File: src/rtl/uart_alu_if.sv
// UART<->ALU bridge: assembles A, B (NB bytes each, LSB first) and an opcode from RX bytes,
// latches the ALU result and sends it back byte by byte. Optional inter-byte timeout: UART_IF_TIMEOUT_EN.
module uart_alu_if #(
  parameter int DATA_W      = 8,
  parameter int OP_W        = 6,
  parameter int TIMEOUT_CYC = 100000
) (
  input  logic              clk,
  input  logic              reset,
  input  logic [7:0]        i_rx_data,
  input  logic              i_rx_done,
  input  logic [DATA_W-1:0] i_alu_result,
  input  logic              i_tx_done,
  output logic [DATA_W-1:0] o_datoA,
  output logic [DATA_W-1:0] o_datoB,
  output logic [OP_W-1:0]   o_opcode,
  output logic              o_tx_start,
  output logic [7:0]        o_tx_data,
  output logic              o_busy,
  output logic              o_timeout_err
);

  localparam int NB = DATA_W / 8;
  localparam int IDX_W = (NB > 1) ? $clog2(NB) : 1;
  localparam logic [IDX_W-1:0] IDX_LAST = IDX_W'(NB - 1);

  typedef enum logic [2:0] {RX_A, RX_B, RX_OP, LATCH, TX_START, TX_WAIT} state_t;

  state_t            state, state_nx;
  logic [IDX_W-1:0]  idx;
  logic [DATA_W-1:0] shadow, shadow_nx, result;
  logic              rx_state, last_byte, abort;

  assign rx_state  = (state == RX_A) || (state == RX_B) || (state == RX_OP);
  assign last_byte = (idx == IDX_LAST);

`ifdef UART_IF_TIMEOUT_EN
  localparam int CNT_W = $clog2(TIMEOUT_CYC + 1);
  logic [CNT_W-1:0] gap_cnt;
  logic             started;

  // A byte arriving on the expiry cycle wins over the timeout.
  assign abort = rx_state && started && !i_rx_done && (gap_cnt == CNT_W'(TIMEOUT_CYC - 1));

  always_ff @(posedge clk or negedge reset) begin
    if (!reset) begin
      gap_cnt       <= '0;
      started       <= 1'b0;
      o_timeout_err <= 1'b0;
    end else begin
      o_timeout_err <= abort;
      if (!rx_state || abort) begin
        gap_cnt <= '0;
        started <= 1'b0;
      end else if (i_rx_done) begin
        gap_cnt <= '0;
        started <= 1'b1;
      end else if (started) begin
        gap_cnt <= gap_cnt + 1'b1;
      end
    end
  end
`else
  assign abort         = 1'b0;
  assign o_timeout_err = 1'b0;
`endif

  always_comb begin
    shadow_nx = shadow;
    shadow_nx[idx*8 +: 8] = i_rx_data;
  end

  always_ff @(posedge clk or negedge reset) begin
    if (!reset) state <= RX_A;
    else        state <= state_nx;
  end

  always_comb begin
    state_nx = state;
    case (state)
      RX_A:     if (abort) state_nx = RX_A;
                else if (i_rx_done && last_byte) state_nx = RX_B;
      RX_B:     if (abort) state_nx = RX_A;
                else if (i_rx_done && last_byte) state_nx = RX_OP;
      RX_OP:    if (abort) state_nx = RX_A;
                else if (i_rx_done) state_nx = LATCH;
      LATCH:    state_nx = TX_START;
      TX_START: state_nx = TX_WAIT;
      TX_WAIT:  if (i_tx_done) state_nx = last_byte ? RX_A : TX_START;
      default:  state_nx = RX_A;
    endcase
  end

  always_ff @(posedge clk or negedge reset) begin
    if (!reset) begin
      idx      <= '0;
      shadow   <= '0;
      result   <= '0;
      o_datoA  <= '0;
      o_datoB  <= '0;
      o_opcode <= '0;
    end else begin
      case (state)
        RX_A, RX_B: begin
          if (abort) begin
            idx    <= '0;
            shadow <= '0;
          end else if (i_rx_done) begin
            shadow <= shadow_nx;
            if (last_byte) begin
              idx <= '0;
              if (state == RX_A) o_datoA <= shadow_nx;
              else               o_datoB <= shadow_nx;
            end else begin
              idx <= idx + 1'b1;
            end
          end
        end
        RX_OP: begin
          if (abort) begin
            idx    <= '0;
            shadow <= '0;
          end else if (i_rx_done) begin
            o_opcode <= i_rx_data[OP_W-1:0];
          end
        end
        LATCH:   result <= i_alu_result;
        TX_WAIT: if (i_tx_done) idx <= last_byte ? '0 : idx + 1'b1;
        default: ;
      endcase
    end
  end

  // idx is frozen from TX_START until i_tx_done, so the byte stays stable.
  assign o_tx_data  = result[idx*8 +: 8];
  assign o_tx_start = (state == TX_START);
  assign o_busy     = (state == LATCH) || (state == TX_START) || (state == TX_WAIT);

endmodule
File: config.mk
export PLATFORM = ihp-sg13g2
export DESIGN_NAME = uart_alu_if
export DESIGN_NICKNAME = d
export VERILOG_FILES = /design/src/rtl/uart_alu_if.sv
export SDC_FILE = /design/constraint.sdc
export NUM_CORES = 1
export LEC_CHECK = 0
export BUFFER_PORTS_ARGS = -buffer_cell sg13g2_buf_2
export CORE_ASPECT_RATIO = 0.75
export CORE_MARGIN = 20
export CORE_UTILIZATION = 44
export CTS_CLUSTER_DIAMETER = 200
export DETAILED_ROUTE_END_ITERATION = 10
export PLACE_DENSITY = 0.87
export SYNTH_ARGS = -nofsm -noshare
export SYNTH_HDL_FRONTEND = slang
export SYNTH_SLANG_ARGS = --single-unit
File: constraint.sdc
create_clock -name clk -period 0.8 [get_ports clk]
set_input_delay 0.04 -clock clk [delete_from_list [all_inputs] [get_ports clk]]
set_output_delay 0.04 -clock clk [all_outputs]
set_load 0.02 [all_outputs]
# Word level (Yosys, flattened, before mapping)
# Index checks and enable logic that the tools add are counted.
dict set report classes {
  add_sub_neg 2
  eq_ne 10
  n_mux 11
  reduce_logical 12
  n_bitwise 2
  n_shift 3
}
# cell n
set op_table {}
lappend op_table {{$neg 4->34} 1}
lappend op_table {{$shift 8x34->8 const A} 1}
lappend op_table {{$shiftx 8x34->8} 1}
lappend op_table {{$pmux 3 s6} 1}
lappend op_table {{$mux 3} 5}
lappend op_table {{$reduce_and 4->1} 3}
lappend op_table {{$bwmux 8} 1}
lappend op_table {{$shiftx 8x5->8} 1}
lappend op_table {{$eq 3x2->1 const B} 2}
lappend op_table {{$eq 3x3->1 const B} 2}
lappend op_table {{$ne 2x2->1 const B} 3}
lappend op_table {{$ne 2x1->1 const B} 2}
lappend op_table {{$reduce_and 2->1} 2}
lappend op_table {{$eq 3x1->1 const B} 1}
lappend op_table {{$logic_not 3->1} 1}
lappend op_table {{$mux 1} 3}
lappend op_table {{$reduce_and 3->1} 1}
lappend op_table {{$logic_or 1x1->1} 2}
lappend op_table {{$not 1->1} 2}
lappend op_table {{$pmux 1 s2} 1}
lappend op_table {{$reduce_bool 2->1} 1}
lappend op_table {{$reduce_or 2->1} 1}
lappend op_table {{$add 1x1->1 const B} 1}
lappend op_table {{$logic_and 1x1->1} 1}
dict set report word_totals {
  reg_bits 42
  wordCells 47
  in_bits 20
}

# Longest topological paths before layout
dict set report depth {
  ltp_word 4
  mapped_depth 4
  mapped_depth_nobuf 3
}

# Worst setup path after synthesis
# Ideal clock, no wire load.
dict set report synth_path {
  path_kind {register to register}
  from {reg state[2]}
  to {reg o_datoA[0]}
  synth_period_minus_slack_ps 781
  t_arrival_ps 662
  setup_time_ps 119
  setup_slack_ps 19
  path_stages_with_launch 5
  path_buffers 1
  cell_sequence {dfrbpq_1 nand2b_2 or3_1 buf_4 mux2_1}
}
dict set report synth_via {
  elab_chain_cells 3
  word_cells_on_any_way 4
  cone_classes {1 x eq/ne; 3 x reduce/logical}
}
# item line_no
set synth_lines {}
lappend synth_lines {{from (decl)} 29} ;# state_t state, state_nx;
lappend synth_lines {{from (signal assigned)} 75} ;# else state <= state_nx;
lappend synth_lines {{$eq 3x1->1 / $logic_not 3->1 (equally long branches)} {103, 112}}
lappend synth_lines {{$reduce_or 2->1} 103} ;# case (state)
lappend synth_lines {{$reduce_and 4->1 (no source line) *} --}
lappend synth_lines {{to (signal assigned)} 112} ;# if (state == RX_A) o_datoA <= shadow_nx;
lappend synth_lines {{to (decl)} 14} ;# output logic [DATA_W-1:0] o_datoA,
# Every way passes the cells marked *; elsewhere a longest branch is shown, timed or not.
# A chain may end at the register's enable or synchronous reset.

# Worst setup path in the final report
# Ends and elaborated chain as after synthesis.

==> results.yml <==
flow_run:
  drv_cap: 0
setup_path:
  critPathCaptureType: "flip-flop"
  arrival_ps: 960
  r2r-start: "state[2]"
  crit_fanout: 4
  path_class: "flip-flop to flip-flop"
  cp-start-kind: "flip-flop"
  slowest_delay_ps: 190
  path_cells: "nand2b_2 -> or3_1 -> buf_2 -> mux2_1"
  crit_path_top_delay_cell: "dfrbpq_2"
  required_ps: 900
  startpoint: "state[2]"
global_routing:
  grt_pass1_wl_mm: 7.80
  gr-usage-all-layers_pct: 5.73
  grt_pass1_vias: 1066
  antenna_found_initial: 0
  gr-total-overflow: 0
  grt_max_degree: 9
placed_design:
  dp_cells: 149
  portBuffers: 51
  dp_hpwl_mm: 4.05
  gp_congestion: 0.533
synthesis:
  synthTopCellsByCount: "33 x dfrbpq_1, 30 x mux2_1, 3 x nand2_1, 3 x nand2b_1"
  syn-num-nets: 107
  synthCells: 87
  syn_area_per_cell_sq_um: 27.5
  ys_seq_area_share_pct: 67.5
  ys_types: 20
  syn_area_sq_um: 2400
  synth.most_common_cell: "dfrbpq_1"
  synth_top_area_cell: "dfrbpq_1"
  ys_warn_count: 1
  synth_top_area_share_pct: 67.5
  synth_area_leaders: "dfrbpq_1 68%, mux2_1 23%, buf_4 1.2%"
  ys.flop_type: "dfrbpq_1"
  ys_ff_latch: 33
routing:
  drt_iter0_markers: 98
  drc_errors: 0
  first_pass_iters: 4
  via_per_inst: 5.69
  routedWlPerCell_microns: 31.0
  drtAntennaViolNets: 0
  wl_mm: 5.43
  num_vias: 995
hold_path:
  hold_class: "primary input to flip-flop"
  hp-start: "i_alu_result[3]"
layout:
  ff_latch_area_sq_um: 1620
  antenna_cells_inserted: 0
  layout-drive-gt1-share_pct: 46.3
  fin_cells: 175
  area_growth_pct: 38.2
  fin_util_pct: 64.4
  nets: 190
  nFillCells: 254
  multiInputGateArea_sq_um: 744
timing:
  finalHoldViolCount: 0
  setup_viol_count_final: 24
  slew_viol_final: 0
  finalClockSkew_ps: 4.42
  final.period_utilization_pct: 107
  finalWorstSetupSlack_ps: -58.7
  maxSlewHeadroom_pct: 93.3
  rsz0062_at_grt: "yes"
  fmax_ghz: 1.16
  tightest_slew_ps: 167
  fanout_violations: 0
  period_needed_ps: 859
outcome:
  status: "finished, violations left"
  violations: "negative setup slack"
die:
  rows: 16
  taps: 0
  fp.dieH_microns: 104
  pin_count: 53
  fp.dieW_microns: 125
  dieArea_sq_um: 13000
  start_util_pct: 46.6
  core_area_sq_um: 5140
cts:
  clkLatencyLatePin_ps: 220
  cts.clk_slew.worst_paths_ps: 40
  cts_tree: "built"
  cts_root_buf: "buf_4"
  cts_made_buffers: 9
  cts_max_path_buffers: 2
  clkSinkCount: 33
  htree_levels: 3
power_and_ir_drop:
  finalPower_w: 0.00711
  vdd_drop_max_mv: 14.0
  power.density_nw_per_um2: 2150
  p_leak_nw: 140
worst paths after layout:
kind                       slack, ps         end  depth (start not counted)
max                              -60  o_datoA[0]                          4
min in group asynchronous         70   result[5]                          1
max in group asynchronous        500  o_datoB[5]                          2
min reg2reg                      320   result[3]                          1
max reg2reg                      -60  o_datoA[0]                          4
min                               10   result[3]                          2
sequential cells by signal, summed over array words and instances, names as in the netlist:
register and flops:
o_datoA 8, o_datoB 8, result 8, o_opcode 6, state 3
through the flow:
stage | hold WS (ps) | setup TNS [ps] | cell area, sq um | worst slack, ps
global placement | 232 | 0 | 2960 | 20.2
floorplan | 137 | 0 | 2400 | 18.9
CTS | 7.34 | -364 | 3200 | -48.9
detailed placement | 235 | -323 | 2960 | -31.5
global route | 1.74 | -1500 | 3310 | -93.6
finish | 13.1 | -758 | 3310 | -58.7
cells by family after synthesis:
| kind of cell | share of synthesized area (%) |
|---|---|
| muxes | 22.7 |
| DFF | 67.5 |
| and+or+nand+nor | 6.29 |
| other | 0.303 |
| buffers and inverters | 1.89 |
| AOI/OAI and AO/OA | 1.29 |
critical path, delay by kind of cell (launching register included):
kind / cells / cell delay (ps)
muxes: 1 / 140
and+or+nand+nor: 2 / 300
DFF: 1 / 190
buffers and inverters: 1 / 110
final cells by class:
type | count | share of cell area, %
flip-flops and latches | 33 | 49.0
repair buffers | 76 | 23.2
multi-input cells | 49 | 22.5
clock buffers | 9 | 3.95
clock inverters | 7 | 1.15
tie cells | 1 | 0.219
where the power goes:
part	internal [W]	switching, W	total (W)
registers	0.00340	0.000311	0.00371
logic	0.00137	0.00119	0.00256
clock network	0.000438	0.000406	0.000844
per-layer routing:
layer,track usage [%],vias to the layer above,wire (microns)
Metal4,0,0,136
Metal2,15.9,469,3220
Metal5,0,-,0
Metal3,8.04,27,2070
Metal1,-,499,-
what timing repair did:
item | in CTS | in global routing
pin swaps | 3 | 2
setup buffers | 8 | 2
gates resized for setup | 3 | 13
hold endpoints to repair | 0 | 2
hold buffers | 0 | 2
endpoints found under the setup margin | 24 | 30
cells in the final DEF (no fill, tap or decap), types with 2 or more instances in the layout:
cell type	count
buf_2	56
mux2_1	30
dfrbpq_1	30
buf_4	11
buf_1	11
inv_1	7
buf_8	5
nand2b_2	3
dfrbpq_2	3
nor2_2	2
nand2_1	2
dlygate4sd3_1	2
Power figures use the tool's default switching activity.
